**src/rtl/bmd_axist_pkg.sv**
```systemverilog
// Shared types and default sizes for the BMD AXI-Stream done tracker.
package bmd_axist_pkg;

    localparam int CNT_W_DEF       = 16;
    localparam int LEN_W_DEF       = 11;
    localparam int PERF_W_DEF      = 32;
    localparam int TIMEOUT_CYC_DEF = 1048576;

    typedef enum logic [1:0] {
        WR_IDLE,
        WR_RUN,
        WR_DONE
    } wr_state_t;

    typedef enum logic [2:0] {
        RD_IDLE,
        RD_CALC,
        RD_RUN,
        RD_DONE,
        RD_TOUT
    } rd_state_t;

endpackage

```
**src/rtl/bmd_sat_counter.sv**
```systemverilog
// Up-counter that sticks at all-ones; clear has priority over enable.
module bmd_sat_counter #(
    parameter int W = 32
) (
    input  logic         user_clk,
    input  logic         user_reset,
    input  logic         clr,
    input  logic         en,
    output logic [W-1:0] cnt
);

    always_ff @(posedge user_clk) begin
        if (user_reset || clr) begin
            cnt <= '0;
        end else if (en && (cnt != '1)) begin
            cnt <= cnt + W'(1);
        end
    end

endmodule

```
**src/rtl/bmd_axist_done_tracker.sv**
```systemverilog
// Tracks BMD write/read test runs and raises level done/timeout flags for the
// interrupt controller, plus per-run cycle counts and a sticky completion error.
module bmd_axist_done_tracker
    import bmd_axist_pkg::*;
#(
    parameter int TCQ         = 1,
    parameter int CNT_W       = CNT_W_DEF,
    parameter int LEN_W       = LEN_W_DEF,
    parameter int PERF_W      = PERF_W_DEF,
    parameter int TIMEOUT_CYC = TIMEOUT_CYC_DEF
) (
    input  logic                   user_clk,
    input  logic                   user_reset,
    input  logic                   init_rst,
    input  logic                   mwr_start,
    input  logic [CNT_W-1:0]       mwr_tlp_count,
    input  logic                   mwr_tlp_sent,
    input  logic                   mrd_start,
    input  logic [CNT_W-1:0]       mrd_tlp_count,
    input  logic [LEN_W-1:0]       mrd_tlp_len_dw,
    input  logic                   mrd_req_sent,
    input  logic                   cpl_valid,
    input  logic [LEN_W-1:0]       cpl_len_dw,
    input  logic                   cpl_error,
    output logic                   mwr_done_o,
    output logic                   mrd_done_o,
    output logic                   mrd_timeout_o,
    output logic                   mrd_cpl_err_o,
    output logic [PERF_W-1:0]      mwr_perf_o,
    output logic [PERF_W-1:0]      mrd_perf_o,
    output logic [CNT_W+LEN_W-1:0] mrd_dw_rcvd_o
);

    localparam int DW_W  = CNT_W + LEN_W;
    localparam int TMO_W = $clog2(TIMEOUT_CYC) + 1;

    // Registered logic carries no modelled clock-to-out delay.
    if (TIMEOUT_CYC < 2 || TCQ < 0) begin : g_param_check
        $error("bmd_axist_done_tracker: TIMEOUT_CYC must be >= 2 and TCQ >= 0");
    end

    logic rst;
    assign rst = user_reset | init_rst;

    logic mwr_start_q, mrd_start_q;
    logic mwr_edge, mrd_edge;

    always_ff @(posedge user_clk) begin
        if (rst) begin
            mwr_start_q <= 1'b0;
            mrd_start_q <= 1'b0;
        end else begin
            mwr_start_q <= mwr_start;
            mrd_start_q <= mrd_start;
        end
    end

    assign mwr_edge = mwr_start & ~mwr_start_q;
    assign mrd_edge = mrd_start & ~mrd_start_q;

    wr_state_t        wr_state;
    logic [CNT_W-1:0] mwr_sent;
    logic [CNT_W-1:0] mwr_sent_nxt;

    assign mwr_sent_nxt = mwr_sent + CNT_W'(mwr_tlp_sent);

    always_ff @(posedge user_clk) begin
        if (rst) begin
            wr_state   <= WR_IDLE;
            mwr_sent   <= '0;
            mwr_done_o <= 1'b0;
        end else begin
            case (wr_state)
                WR_IDLE: begin
                    if (mwr_edge) begin
                        mwr_sent <= '0;
                        if (mwr_tlp_count == '0) begin
                            wr_state   <= WR_DONE;
                            mwr_done_o <= 1'b1;
                        end else begin
                            wr_state <= WR_RUN;
                        end
                    end
                end
                WR_RUN: begin
                    if (!mwr_start) begin
                        wr_state <= WR_IDLE;
                    end else begin
                        mwr_sent <= mwr_sent_nxt;
                        if (mwr_sent_nxt == mwr_tlp_count) begin
                            wr_state   <= WR_DONE;
                            mwr_done_o <= 1'b1;
                        end
                    end
                end
                WR_DONE: begin
                    if (!mwr_start) begin
                        wr_state   <= WR_IDLE;
                        mwr_done_o <= 1'b0;
                    end
                end
                default: begin
                    wr_state   <= WR_IDLE;
                    mwr_done_o <= 1'b0;
                end
            endcase
        end
    end

    bmd_sat_counter #(.W(PERF_W)) u_mwr_perf (
        .user_clk   (user_clk),
        .user_reset (rst),
        .clr        ((wr_state == WR_IDLE) && mwr_edge),
        .en         ((wr_state == WR_RUN) && mwr_start),
        .cnt        (mwr_perf_o)
    );

    rd_state_t        rd_state;
    logic [CNT_W-1:0] mrd_req;
    logic [CNT_W-1:0] mrd_req_nxt;
    logic [DW_W-1:0]  expected_dw;
    logic [DW_W-1:0]  expected_calc;
    logic [DW_W-1:0]  dw_nxt;
    logic [TMO_W-1:0] tmo_cnt;
    logic             rd_activity;
    logic             rd_arm;

    assign rd_activity   = mrd_req_sent | cpl_valid;
    assign rd_arm        = (rd_state == RD_IDLE) && mrd_edge;
    assign mrd_req_nxt   = mrd_req + CNT_W'(mrd_req_sent);
    assign dw_nxt        = mrd_dw_rcvd_o + ((cpl_valid && !cpl_error) ? DW_W'(cpl_len_dw) : '0);
    assign expected_calc = DW_W'(mrd_tlp_count) * DW_W'(mrd_tlp_len_dw);

    always_ff @(posedge user_clk) begin
        if (rst) begin
            rd_state      <= RD_IDLE;
            mrd_req       <= '0;
            expected_dw   <= '0;
            mrd_dw_rcvd_o <= '0;
            mrd_cpl_err_o <= 1'b0;
            mrd_done_o    <= 1'b0;
            mrd_timeout_o <= 1'b0;
        end else begin
            case (rd_state)
                RD_IDLE: begin
                    if (mrd_edge) begin
                        rd_state      <= RD_CALC;
                        mrd_req       <= '0;
                        mrd_dw_rcvd_o <= '0;
                        mrd_cpl_err_o <= 1'b0;
                    end
                end
                RD_CALC: begin
                    if (!mrd_start) begin
                        rd_state <= RD_IDLE;
                    end else begin
                        expected_dw <= expected_calc;
                        if (expected_calc == '0) begin
                            rd_state   <= RD_DONE;
                            mrd_done_o <= 1'b1;
                        end else begin
                            rd_state <= RD_RUN;
                        end
                    end
                end
                RD_RUN: begin
                    if (!mrd_start) begin
                        rd_state <= RD_IDLE;
                    end else begin
                        mrd_req       <= mrd_req_nxt;
                        mrd_dw_rcvd_o <= dw_nxt;
                        // Error completions and overruns both taint the run but never stop it.
                        if ((cpl_valid && cpl_error) || (dw_nxt > expected_dw)) begin
                            mrd_cpl_err_o <= 1'b1;
                        end
                        if ((mrd_req_nxt == mrd_tlp_count) && (dw_nxt >= expected_dw)) begin
                            rd_state   <= RD_DONE;
                            mrd_done_o <= 1'b1;
                        end else if (!rd_activity && (tmo_cnt == TMO_W'(TIMEOUT_CYC - 1))) begin
                            rd_state      <= RD_TOUT;
                            mrd_timeout_o <= 1'b1;
                        end
                    end
                end
                RD_DONE, RD_TOUT: begin
                    if (!mrd_start) begin
                        rd_state      <= RD_IDLE;
                        mrd_done_o    <= 1'b0;
                        mrd_timeout_o <= 1'b0;
                    end
                end
                default: begin
                    rd_state      <= RD_IDLE;
                    mrd_done_o    <= 1'b0;
                    mrd_timeout_o <= 1'b0;
                end
            endcase
        end
    end

    bmd_sat_counter #(.W(PERF_W)) u_mrd_perf (
        .user_clk   (user_clk),
        .user_reset (rst),
        .clr        (rd_arm),
        .en         ((rd_state == RD_RUN) && mrd_start),
        .cnt        (mrd_perf_o)
    );

    // Idle-gap counter: any request or completion restarts the gap.
    bmd_sat_counter #(.W(TMO_W)) u_mrd_tmo (
        .user_clk   (user_clk),
        .user_reset (rst),
        .clr        (rd_arm || rd_activity),
        .en         ((rd_state == RD_RUN) && mrd_start),
        .cnt        (tmo_cnt)
    );

endmodule

```
**config.mk**
```make
export PLATFORM = ihp-sg13g2
export DESIGN_NAME = bmd_axist_done_tracker
export DESIGN_NICKNAME = d
export VERILOG_FILES = /design/src/rtl/bmd_axist_pkg.sv /design/src/rtl/bmd_sat_counter.sv /design/src/rtl/bmd_axist_done_tracker.sv
export SDC_FILE = /design/constraint.sdc
export NUM_CORES = 1
export LEC_CHECK = 0
export CAP_MARGIN = 20
export CORE_MARGIN = 20
export CORE_UTILIZATION = 46
export CTS_BUF_LIST = sg13g2_buf_2 sg13g2_buf_4 sg13g2_buf_8
export CTS_CLUSTER_DIAMETER = 200
export CTS_CLUSTER_SIZE = 8
export DETAILED_ROUTE_END_ITERATION = 10
export DONT_BUFFER_PORTS = 1
export PLACE_DENSITY = 0.64
export SLEW_MARGIN = 20
export SYNTH_ARGS = -nofsm -noshare
export SYNTH_HDL_FRONTEND = slang
export SYNTH_SLANG_ARGS = --single-unit
```
**constraint.sdc**
```tcl
create_clock -name user_clk -period 10.7 [get_ports user_clk]
set_clock_uncertainty 0.1 [all_clocks]
set_input_delay 2.675 -clock user_clk [delete_from_list [all_inputs] [get_ports user_clk]]
set_output_delay 2.675 -clock user_clk [all_outputs]
set_load 0.01 [all_outputs]
```
Word-level counts from Yosys, hierarchy flattened

Cells that the tools add are included.

$add $sub $neg: 6
$mul: 1
Divide/modulo/power cells: 0
$lt $le $gt $ge: 2
Equality and inequality tests: 28
Shifts and indexed selects: 0
Muxes and demuxes: 44
Bitwise operators: 8
Reduce and logical (&&, ||, !) cells: 35

Operators by type and width:

| kind                    | count |
|---|---|
| $add A32 B1 Y32 const B | 2 |
| $mux W16                | 4 |
| $ne A32 B32 Y1 const B  | 2 |
| $pmux W16 S2            | 2 |
| $mux W27                | 2 |
| $pmux W27 S2            | 1 |
| $add A16 B1 Y16         | 2 |
| $eq A16 B16 Y1          | 2 |
| $ne A2 B2 Y1 const B    | 14 |
| $add A27 B11 Y27        | 1 |
| $ge A27 B27 Y1          | 1 |
| $gt A27 B27 Y1          | 1 |
| $logic_not A27 Y1       | 1 |
| $mul A16 B11 Y27        | 1 |
| $add A21 B1 Y21 const B | 1 |
| $eq A21 B20 Y1 const B  | 1 |
| $ne A21 B21 Y1 const B  | 1 |
| $mux W1                 | 17 |
| $logic_not A16 Y1       | 1 |
| $mux W3                 | 5 |
| $mux W2                 | 6 |
| $pmux W3 S4             | 1 |
| $reduce_and A3 Y1       | 4 |
| $logic_and A1 B1 Y1     | 11 |
| other kinds (25)        | 40 |

Bits in registers: 182
Bits in latches: 0
Memory bits (writable): 0
Memory bits (read-only): 0
Bits of input ports: 63
Output and inout bits: 95
Logic and storage cells: 139
Memories kept: 0

Longest topological paths before layout

Gate-level depths: netlist of run 1.

Depth after elaboration: 9
Depth in mapped cells: 30
Gate-level depth less buffers: 21

Modules after synthesis

A second synthesis of run 1 with hierarchy kept.

Cell total of the unflattened synthesis: 3228
Area, all modules: 38808.5 um^2

By module, submodules not included:

| module                       | instances | cells each | area each (um^2) |
|---|---|---|---|
| bmd_axist_done_tracker       | 1         | 2700       | 30170.1 |
| bmd_sat_counter (u_mrd_perf) | 1         | 194        | 3231.4 |
| bmd_sat_counter (u_mwr_perf) | 1         | 198        | 3193.3 |
| bmd_sat_counter (u_mrd_tmo)  | 1         | 136        | 2213.5 |

Worst setup path before layout of run 1

Ideal clock, no wire load.

Path type: input to register
Start: in mrd_tlp_len_dw[3]
End: reg rd_state[0]
Setup time: 0.135 ns
Data arrival time: 5.763 ns
Slack: 4.702 ns
Cell stages on the path: 25
Path through: buf_8 > buf_16 > buf_8 > a22oi_1 > o21ai_1 > xor2_1 > xor2_1 > nand3_1 > buf_4 > a221oi_1 > or4_1 > mux2_1 > a22oi_1 > nand2_1 > xor2_1 > and3_2 > a21o_2 > a221oi_1 > o21ai_1 > xnor2_1 > nand4_1 > or4_1 > nor4_2 > a21oi_2 > nor4_2

Cells in the longest elaborated chain, start to end: 5

Ends and longest elaborated chain:

| item                 | line                          | text |
|---|---|---|
| from (decl)          | bmd_axist_done_tracker.sv:20  | `input logic [LEN_W-1:0] mrd_tlp_len_dw,` |
| $mul A16 B11 Y27     | bmd_axist_done_tracker.sv:132 | `assign expected_calc = DW_W'(mrd_tlp_count) * DW_W'(mrd_tlp_len_dw);` |
| $logic_not A27 Y1    | bmd_axist_done_tracker.sv:158 | `if (expected_calc == '0) begin` |
| $mux W1              | bmd_axist_done_tracker.sv:158 |  |
| $mux W2              | bmd_axist_done_tracker.sv:154 | `if (!mrd_start) begin` |
| $pmux W3 S4          | bmd_axist_done_tracker.sv:144 | `case (rd_state)` |
| to (signal assigned) | bmd_axist_done_tracker.sv:147 | `rd_state <= RD_CALC;` |
| to (signal assigned) | bmd_axist_done_tracker.sv:155 | `rd_state <= RD_IDLE;` |
| to (signal assigned) | bmd_axist_done_tracker.sv:159 | `rd_state <= RD_DONE;` |
| to (decl)            | bmd_axist_done_tracker.sv:118 | `rd_state_t rd_state;` |

No other way between the ends.
A chain may end at the register's enable or synchronous reset.

Final worst setup path of run 1

Start: in cpl_len_dw[1]
End: reg rd_state[0]

Cells in the longest elaborated chain, start to end: 7

Ends and longest elaborated chain:

| item                    | line                          | text |
|---|---|---|
| from (decl)             | bmd_axist_done_tracker.sv:23  | `input logic [LEN_W-1:0] cpl_len_dw,` |
| $mux W11 (*)            | bmd_axist_done_tracker.sv:131 | `assign dw_nxt = mrd_dw_rcvd_o + ((cpl_valid && !cpl_error) ? DW_W'(cpl_len_dw) : '0);` |
| $add A27 B11 Y27 (*)    | bmd_axist_done_tracker.sv:131 |  |
| $ge A27 B27 Y1 (*)      | bmd_axist_done_tracker.sv:176 | `if ((mrd_req_nxt == mrd_tlp_count) && (dw_nxt >= expected_dw)) begin` |
| $logic_and A1 B1 Y1 (*) | bmd_axist_done_tracker.sv:176 |  |
| $mux W3                 | bmd_axist_done_tracker.sv:176 |  |
| $mux W3                 | bmd_axist_done_tracker.sv:167 | `if (!mrd_start) begin` |
| $pmux W3 S4             | bmd_axist_done_tracker.sv:144 |  |
| to (signal assigned)    | bmd_axist_done_tracker.sv:147 |  |
| to (signal assigned)    | bmd_axist_done_tracker.sv:168 | `rd_state <= RD_IDLE;` |
| to (signal assigned)    | bmd_axist_done_tracker.sv:177 | `rd_state <= RD_DONE;` |

Mark *: on every way between the ends. The rest lies on a longest branch, timed or not.

==> results_dict.tcl, run 1 <==
set metrics [dict create \
    worst_pin_slew_ps 427 \
    grt_max_degree 48 \
    overflow 0 \
    holdWs_ps 196 \
    grt_pass1_wl_mm 120 \
    die_h_um 327 \
    ctsResizeCount 0 \
    crit_arrival_ps 6350 \
    synthTopCellsByCount "377 x nand2_1, 341 x nor2_1, 274 x buf_1" \
    finish.utilization 0.460 \
    worst_slack_ps 4440 \
    start_util 0.466 \
    viasPerCell 6.45 \
    finalCritPeriodShare 0.585 \
    gp_congestion 0.507 \
    critPathKind "in2reg" \
    io_buffers 0 \
    critPathLaunch "cpl_len_dw[1]" \
    setup_viol 0 \
    synth_xor_area_frac 0.166 \
    worstReg2RegEnd "rd_state[0]$_SDFFE_PP0P_" \
    synth_mux_area_frac 0.0106 \
    irDropWorstVdd_v 0.00145 \
    synthFlopType "dfrbpq_1" \
    drive_above_1_share 0.0214 \
    ys_ff_latch 182 \
    path_max_fanout 8 \
    drcViolationCount 0 \
    synth_cells 3101 \
    setup_tns_ps 0 \
    core_area_sq_um 81100 \
    status "complete, but fails checks" \
    hp-class "reg2reg" \
    rsz0062_at_grt "no" \
    routed_wl_mm 76.4 \
    synth_area_per_cell_sq_um 12.2 \
    final_nets 3096 \
    drv_fanout 1 \
    io_pins 158 \
    startpoint_type "primary input" \
    reg2reg_depth 22 \
    post_cts.repair.setup_buffers 0 \
    synth_compound_area_frac 0.175 \
    rrSetupSlack_ps 6470 \
    synth_cell_types 38 \
    multi_input_area_sq_um 24800 \
    synth_most_common_cell "nand2_1" \
    violations "fanout limit" \
    max_freq_mhz 160 \
    required_ps 10790 \
    relSlewSlack 0.830 \
    fp.dieArea_sq_um 107000 \
    holdCritStartpoint "expected_dw[11]$_SDFFE_PP0P_" \
    cp-endpoint "rd_state[0]$_SDFFE_PP0P_" \
    rows 75 \
    ff_latch_area_sq_um 8920 \
    die_w_um 327 \
    instances_no_fill 3041 \
    r2r_start "mrd_dw_rcvd_o[1]$_SDFFE_PP0P_" \
    area_growth_pct -1.37 \
    placedCellCount 2982 \
    ant_nets 0 \
    cts_buffers 49 \
    pre_cts_slack_ps 4180 \
    hold_viol_final 0 \
    clk_path_buf_depth 3 \
    wl_per_cell_um 25.1 \
    netlist.area_leader.share 0.236 \
    first_pass_iters 5 \
    slew_viol_final 0 \
    ys_seq_area_frac 0.236 \
    antenna_cells 0 \
    ys_warn_count 1 \
    vias 19600 \
    track_usage 0.0910 \
    grt_pass1_vias 18700 \
    tap_cells 0 \
    hpwl_mm 59.4 \
    leakagePower_nw 2850 \
    root_buffer "buf_8" \
    critPathCaptureType "flip-flop" \
    antenna_found_initial 0 \
    yosysTopAreaCell "dfrbpq_1" \
    clkTransAtPathRegs_ps 30 \
    clock_sinks 182 \
    power_density_nw_per_um2 70.3 \
    h-tree-depth 5 \
    first_iter_violations 1169 \
    synth_comb_area_leader "simple AND/OR/NAND/NOR gates" \
    cts_hold_buffers 0 \
    synthTopCellsByArea "dfrbpq_1 24%, xnor2_1 10%, nand2_1 7.2%" \
    cap_violations 0 \
    cts_tree "built" \
    netlist_area_sq_um 37800 \
    period_needed_ps 6260 \
    clock_latency_ps 320 \
    fillers 5052 \
    yosys.area_share.simple 0.305 \
]
-- metrics by stage --
step	total power, mW	area [sq um]
6_report	2.62	37300
5_1_grt	2.80	37300
3_5_place_dp	2.07	36100
2_1_floorplan	1.92	39100
3_3_place_gp	2.04	36100
4_1_cts	2.62	37300
-- cell type report --
cell class / instances / area share
Multi-Input combinational cell: 2453 / 0.665
Timing Repair Buffer: 73 / 0.0142
Clock buffer: 49 / 0.0310
Tie cell: 182 / 0.0354
Sequential cell: 182 / 0.239
Clock inverter: 10 / 0.00146
Inverter: 92 / 0.0134
-- how the worst min path moves through the flow --
stage / end / slack, ps / depth (start not counted)
after floorplan: expected_dw[11]$_SDFFE_PP0P_ / 170 / 2
after global placement: expected_dw[11]$_SDFFE_PP0P_ / 190 / 2
after detailed placement: expected_dw[11]$_SDFFE_PP0P_ / 190 / 2
after CTS: expected_dw[11]$_SDFFE_PP0P_ / 200 / 2
after global routing: mwr_sent[10]$_SDFFE_PP0P_ / 220 / 2
final: expected_dw[11]$_SDFFE_PP0P_ / 200 / 2
-- state kept, by name, summed over array words and instances, names as in the netlist --
signal	count
wr_state	2
u_mrd_perf.cnt	32
mwr_sent	16
rd_state	3
mrd_timeout_o	1
u_mrd_tmo.cnt	21
expected_dw	27
mwr_start_q	1
mrd_req	16
mrd_dw_rcvd_o	27
u_mwr_perf.cnt	32
mrd_start_q	1
mrd_done_o	1
mrd_cpl_err_o	1
mwr_done_o	1
-- layer usage --
| metal | GRT usage | wire length [um] | part of all wire | vias up |
|---|---|---|---|---|
| Metal5 | 0 | 27 | 0.00035 | - |
| Metal4 | 0.000876 | 2610 | 0.034 | 8 |
| Metal2 | 0.223 | 39800 | 0.52 | 8974 |
| Metal3 | 0.148 | 34000 | 0.44 | 506 |
| Metal1 | - | - | - | 10100 |
-- cell usage in the layout, fill, tap and decap left out, types with 31 or more instances in the layout --
| cell | instances |
|---|---|
| a21o_1 | 61 |
| a21oi_1 | 205 |
| a221oi_1 | 49 |
| a22oi_1 | 89 |
| and2_1 | 86 |
| and3_1 | 31 |
| buf_1 | 73 |
| buf_8 | 49 |
| dfrbpq_1 | 182 |
| inv_1 | 102 |
| nand2_1 | 377 |
| nand2b_1 | 63 |
| nand3_1 | 98 |
| nand4_1 | 77 |
| nor2_1 | 341 |
| nor2b_1 | 56 |
| nor3_1 | 60 |
| nor4_1 | 40 |
| o21ai_1 | 245 |
| or2_1 | 44 |
| tiehi | 182 |
| xnor2_1 | 266 |
| xor2_1 | 166 |
-- cell families after synthesis --
family	Yosys count
XOR/XNOR	432
flip-flops	182
buffers and inverters	465
AO/OA/AOI/OAI	654
multiplexers	22
other	1
AND/OR/NAND/NOR	1345
-- power breakdown --
group          total (mW)  internal [mW]  switching, mW
combinational        1.14          0.446          0.694
sequential          0.933          0.929        0.00433
clock               0.549          0.338          0.209
total                2.62           1.71          0.907
-- critical path, cell delays in order --
cell      delay [ps]
a22oi_1           90
o21ai_1          140
a21oi_1          130
o21ai_1          190
nand3_1          300
a21o_1           170
a21oi_1          130
nand3b_1         240
and2_1           220
nor2_1           210
buf_1            240
mux2_1           210
a22oi_1          150
nand3_1          120
or3_1            170
o21ai_1          150
a221oi_1         220
nand2b_1         210
a21o_1           170
nand3_1           60
a21oi_2           40
nor4_2           120
Power figures use the tool's default switching activity.
==> run 2: changes to the inputs <==
--- a/config.mk
+++ b/config.mk
@@ -5,6 +5,7 @@
 export SDC_FILE = /design/constraint.sdc
 export NUM_CORES = 1
 export LEC_CHECK = 0
+export ABC_AREA = 1
 export CAP_MARGIN = 20
 export CORE_MARGIN = 20
 export CORE_UTILIZATION = 46
==> constraint.sdc (replaced) <==
create_clock -name user_clk -period 6.55 [get_ports user_clk]
set_clock_uncertainty 0.1 [all_clocks]
set_input_delay 1.6375 -clock user_clk [delete_from_list [all_inputs] [get_ports user_clk]]
set_output_delay 1.6375 -clock user_clk [all_outputs]
set_load 0.01 [all_outputs]
==> results_dict.tcl, run 2 <==
set metrics [dict create \
    status "complete, but fails checks" \
    violations "fanout limit" \
    io_buffers 0 \
    hp-class "reg2reg" \
    post_cts.repair.setup_buffers 0 \
    holdCritStartpoint "u_mrd_tmo.cnt[13]$_SDFFE_PP0P_" \
    grt_pass1_wl_mm 90.8 \
    slew_viol_final 0 \
    final_common_cell "nand2_1" \
    worst_slack_ps 1240 \
    cts_hold_buffers 0 \
    synth_area_per_cell_sq_um 11.8 \
    wl_per_cell_um 20.4 \
    root_buffer "buf_8" \
    synthFlopType "dfrbpq_1" \
    synthTopCellsByCount "476 x nand2_1, 332 x inv_1, 319 x nor2_1" \
    min_to "u_mrd_tmo.cnt[13]$_SDFFE_PP0P_" \
    grt_max_degree 18 \
    drive_above_1_share 0.0280 \
    synth_cells 2558 \
    drcViolationCount 0 \
    antenna_cells 0 \
    slowest_delay_ps 280 \
    ys_seq_area_frac 0.297 \
    clk_path_buf_depth 3 \
    rrSetupSlack_ps 2670 \
    h-tree-depth 5 \
    final_cell_mix "476 x nand2_1, 342 x inv_1, 319 x nor2_1, 204 x xnor2_1" \
    start_util 0.472 \
    first_pass_iters 4 \
    viasPerCell 5.48 \
    irDropWorstVdd_v 0.00825 \
    cpMaxStageDelayCell "nand3_1" \
    setup_tns_ps 0 \
    leakagePower_nw 2060 \
    largestRegisters "u_mrd_perf.cnt: 32 flops, u_mwr_perf.cnt: 32 flops" \
    r2r_start "mrd_dw_rcvd_o[0]$_SDFFE_PP0P_" \
    clkTransAtPathRegs_ps 30 \
    netlist_area_sq_um 30100 \
    synth_cell_types 36 \
    pre_cts_slack_ps 943 \
    overflow 0 \
    period_needed_ps 5310 \
    ys_ff_latch 182 \
    setup_viol 0 \
    dr_wl_metal3_mm 24.4 \
    clock_latency_ps 310 \
    wl_metal2_mm 30.3 \
    ctsResizeCount 0 \
    instances_no_fill 2751 \
    yosysTopAreaCell "dfrbpq_1" \
    hpwl_mm 46.6 \
    crit_arrival_ps 5400 \
    grt_pass1_vias 14900 \
    gp_congestion 0.545 \
    final_nets 2806 \
    track_usage 0.0836 \
    fp.dieArea_sq_um 87400 \
    critPathKind "in2reg" \
    vias 15100 \
    ys_warn_count 1 \
    core_area_sq_um 63700 \
    synthTopCellsByArea "dfrbpq_1 30%, nand2_1 11%, xnor2_1 9.8%" \
    first_iter_violations 599 \
    path_max_fanout 7 \
    finalCritPeriodShare 0.811 \
    cap_violations 0 \
    startpoint_type "primary input" \
    dr_wl_metal4_mm 1.38 \
    die_h_um 296 \
    cts_tree "built" \
    finalPower_mw 4.15 \
    routed_wl_mm 56.1 \
    antenna_found_initial 0 \
    placedCellCount 2692 \
    max_freq_mhz 188 \
    hold_viol_final 0 \
    clock_sinks 182 \
    relSlewSlack 0.845 \
    reg2reg_depth 33 \
    worst_pin_slew_ps 389 \
    crit_top_cell "nand2_2" \
    synth_most_common_cell "nand2_1" \
    drv_fanout 1 \
    worstReg2RegEnd "rd_state[0]$_SDFFE_PP0P_" \
    power_density_nw_per_um2 129 \
    area_growth_pct 6.81 \
    rsz0062_at_grt "no" \
    netlist.area_leader.share 0.297 \
    die_w_um 296 \
    tap_cells 0 \
    required_ps 6630 \
    rows 66 \
    ant_nets 0 \
    cts_buffers 49 \
    io_pins 158 \
    critPathCaptureType "flip-flop" \
    holdPathStages 2 \
]
==> run 2: logic make-up (layout without fill, tap and decap cells) <==
| family | after synthesis | in the layout | synth area share |
|---|---|---|---|
| AO/OA/AOI/OAI | 308 | 308 | 0.0990 |
| flip-flops | 182 | 182 | 0.297 |
| XOR/XNOR | 352 | 352 | 0.170 |
| buffers and inverters | 440 | 452 | 0.0913 |
| other | 1 | 182 | 0.000241 |
| AND/OR/NAND/NOR | 1275 | 1275 | 0.343 |
==> run 2: report_power, final <==
part	switching (mW)	internal, mW
Sequential	0.00366	1.51
Clock	0.319	0.552
Combinational	1.01	0.744
==> run 2: final cells by class <==
cell class	instances	area, sq um
multi-input combinational	1935	18400
clock buffer	49	1160
tie	182	1320
fill	3936	31600
sequential	182	8920
clock inverter	10	54.4
inverter	336	1850
timing repair buffer	57	414
==> run 2: critical path: cells and delay by family <==
kind	cells	cell delay, ps
simple gates	24	2390
buf+inv	3	140
xor+xnor	2	390
compound gates	6	810
==> run 2: worst max-delay path by stage <==
stage,from,endpoint,depth (start not counted)
2_1_floorplan,cpl_valid,rd_state[0]$_SDFFE_PP0P_,36
3_3_place_gp,cpl_valid,rd_state[0]$_SDFFE_PP0P_,35
3_5_place_dp,cpl_valid,rd_state[0]$_SDFFE_PP0P_,35
4_1_cts,cpl_valid,rd_state[0]$_SDFFE_PP0P_,35
5_1_grt,cpl_valid,rd_state[0]$_SDFFE_PP0P_,35
6_report,cpl_valid,rd_state[0]$_SDFFE_PP0P_,35
==> run 2: layer usage <==
layer   share of wire  track usage
Metal5       0.000089            0
Metal4          0.025      0.00209
Metal3           0.43        0.135
Metal2           0.54        0.205
==> run 2: stage by stage <==
step	hold slack [ps]	utilization	instance area [sq um]
after floorplan	183	-	31400
after global placement	192	0.485	30900
after detailed placement	199	0.485	30900
after CTS	208	0.504	32100
after global routing	226	0.504	32100
final	203	0.504	32100
==> run 3: changes to the inputs <==
==> constraint.sdc (replaced) <==
create_clock -name user_clk -period 5.39 [get_ports user_clk]
set_clock_uncertainty 0.1 [all_clocks]
set_input_delay 1.3475 -clock user_clk [delete_from_list [all_inputs] [get_ports user_clk]]
set_output_delay 1.3475 -clock user_clk [all_outputs]
set_load 0.01 [all_outputs]
==> results_dict.tcl, run 3 (synthesis gave the netlist of run 2 again) <==
set metrics [dict create \
    violations "fanout limit" \
    die_w_um 296 \
    leakagePower_nw 2060 \
    fillers 3933 \
    max_freq_mhz 204 \
    critPathLaunch "cpl_valid" \
    antenna_cells 0 \
    slowest_delay_ps 240 \
    cts_buffers 49 \
    wl_per_cell_um 20.2 \
    viasPerCell 5.49 \
    drv_fanout 1 \
    reg2reg_depth 34 \
    grt_pass1_vias 14900 \
    crit_top_cell "nand2_2" \
    slew_viol_final 0 \
    grtUsagemetal4 0.00307 \
    cts_tree "built" \
    irDropWorstVdd_v 0.0178 \
    clock_latency_ps 310 \
    ant_nets 0 \
    use_metal3 0.134 \
    final_common_cell "nand2_1" \
    grt_use_metal2 0.201 \
    worstReg2RegEnd "rd_state[0]$_SDFFE_PP0P_" \
    start_util 0.472 \
    io_buffers 0 \
    hold_viol_final 0 \
    ctsResizeCount 0 \
    cp-endpoint "rd_state[0]$_SDFFE_PP0P_" \
    power_density_nw_per_um2 157 \
    grt_pass1_wl_mm 89.9 \
    rrSetupSlack_ps 1660 \
    hp-class "reg2reg" \
    tap_cells 0 \
    finalCritPeriodShare 0.911 \
    post_cts.repair.setup_buffers 0 \
    cts_hold_buffers 0 \
    track_usage 0.0828 \
    final_nets 2807 \
    die_h_um 296 \
    status "complete, but fails checks" \
    required_ps 5480 \
    largestRegisters "u_mrd_perf.cnt: 32 flops, u_mwr_perf.cnt: 32 flops" \
    gp_congestion 0.541 \
    cpMaxStageDelayCell "nor2_2" \
    clk_path_buf_depth 3 \
    setup_viol 0 \
    final_cell_mix "476 x nand2_1, 342 x inv_1, 319 x nor2_1, 204 x xnor2_1" \
    area_growth_pct 6.86 \
    r2r_start "mrd_dw_rcvd_o[0]$_SDFFE_PP0P_" \
    grt_busiest_layer "Metal2" \
    h-tree-depth 5 \
    root_buffer "buf_8" \
    rsz0062_at_grt "no" \
    finalPower_mw 5.04 \
    vias 15100 \
    crit_arrival_ps 5000 \
    first_pass_iters 4 \
    drcViolationCount 0 \
    overflow 0 \
    routed_wl_mm 55.7 \
    antenna_found_initial 0 \
    period_needed_ps 4910 \
    path_max_fanout 8 \
    first_iter_violations 533 \
    rows 66 \
    drive_above_1_share 0.0283 \
    startpoint_type "primary input" \
    io_pins 158 \
    critPathCaptureType "flip-flop" \
    hpwl_mm 46.2 \
    clock_sinks 182 \
    fp.dieArea_sq_um 87400 \
    cap_violations 0 \
    core_area_sq_um 63700 \
    grt_max_degree 18 \
    holdWs_ps 205 \
    worst_pin_slew_ps 468 \
    setup_tns_ps 0 \
    critPathKind "in2reg" \
    relSlewSlack 0.813 \
    clkTransAtPathRegs_ps 30 \
]
run 3: worst min-delay path by stage:
stage                                         startpoint  slack, ps  cells past startpoint                              to
final                     u_mrd_tmo.cnt[11]$_SDFFE_PP0P_        210                      2  u_mrd_tmo.cnt[11]$_SDFFE_PP0P_
after global routing      u_mrd_tmo.cnt[17]$_SDFFE_PP0P_        220                      2  u_mrd_tmo.cnt[17]$_SDFFE_PP0P_
after CTS                 u_mrd_tmo.cnt[10]$_SDFFE_PP0P_        200                      2  u_mrd_tmo.cnt[10]$_SDFFE_PP0P_
after detailed placement  u_mrd_tmo.cnt[13]$_SDFFE_PP0P_        200                      2  u_mrd_tmo.cnt[13]$_SDFFE_PP0P_
after global placement    u_mrd_tmo.cnt[12]$_SDFFE_PP0P_        190                      2  u_mrd_tmo.cnt[12]$_SDFFE_PP0P_
after floorplan           u_mrd_tmo.cnt[10]$_SDFFE_PP0P_        180                      2  u_mrd_tmo.cnt[10]$_SDFFE_PP0P_
run 3: cell type report:
type | instances | area, sq um | area share
Multi-Input combinational cell | 1935 | 18400 | 0.573
Sequential cell | 182 | 8920 | 0.278
Inverter | 336 | 1850 | 0.0577
Clock inverter | 10 | 54.4 | 0.00169
Timing Repair Buffer | 58 | 428 | 0.0133
Clock buffer | 49 | 1160 | 0.0360
Tie cell | 182 | 1320 | 0.0411
run 3: stage by stage:
step | utilization | setup slack (ps) | std cells | cell area [sq um]
3_5_place_dp | 0.485 | 51.8 | 2690 | 30900
2_1_floorplan | - | 898 | 2739 | 31400
5_1_grt | 0.504 | 93.5 | 2752 | 32100
4_1_cts | 0.504 | 383 | 2749 | 32100
3_3_place_gp | 0.485 | 300 | 2690 | 30900
6_report | 0.504 | 479 | 2752 | 32100
run 3: worst max-delay path: cells and delay by family:
kind                   cells  cell delay [ps]
AND/OR/NAND/NOR           24             2180
AO/OA/AOI/OAI              6              830
XOR/XNOR                   2              360
buffers and inverters      4              240
run 3: where the power goes:
| part | total, mW | switching (mW) | internal, mW |
|---|---|---|---|
| logic | 2.13 | 1.23 | 0.904 |
| clock network | 1.06 | 0.392 | 0.671 |
| registers | 1.84 | 0.00427 | 1.84 |
run 3: per-layer routing:
metal | share of wire | wire length (um) | vias to the layer above
Metal5 | 0 | 0 | -
Metal4 | 0.027 | 1530 | 2
Metal3 | 0.44 | 24400 | 240
Metal2 | 0.53 | 29700 | 6520
Metal1 | - | - | 8334
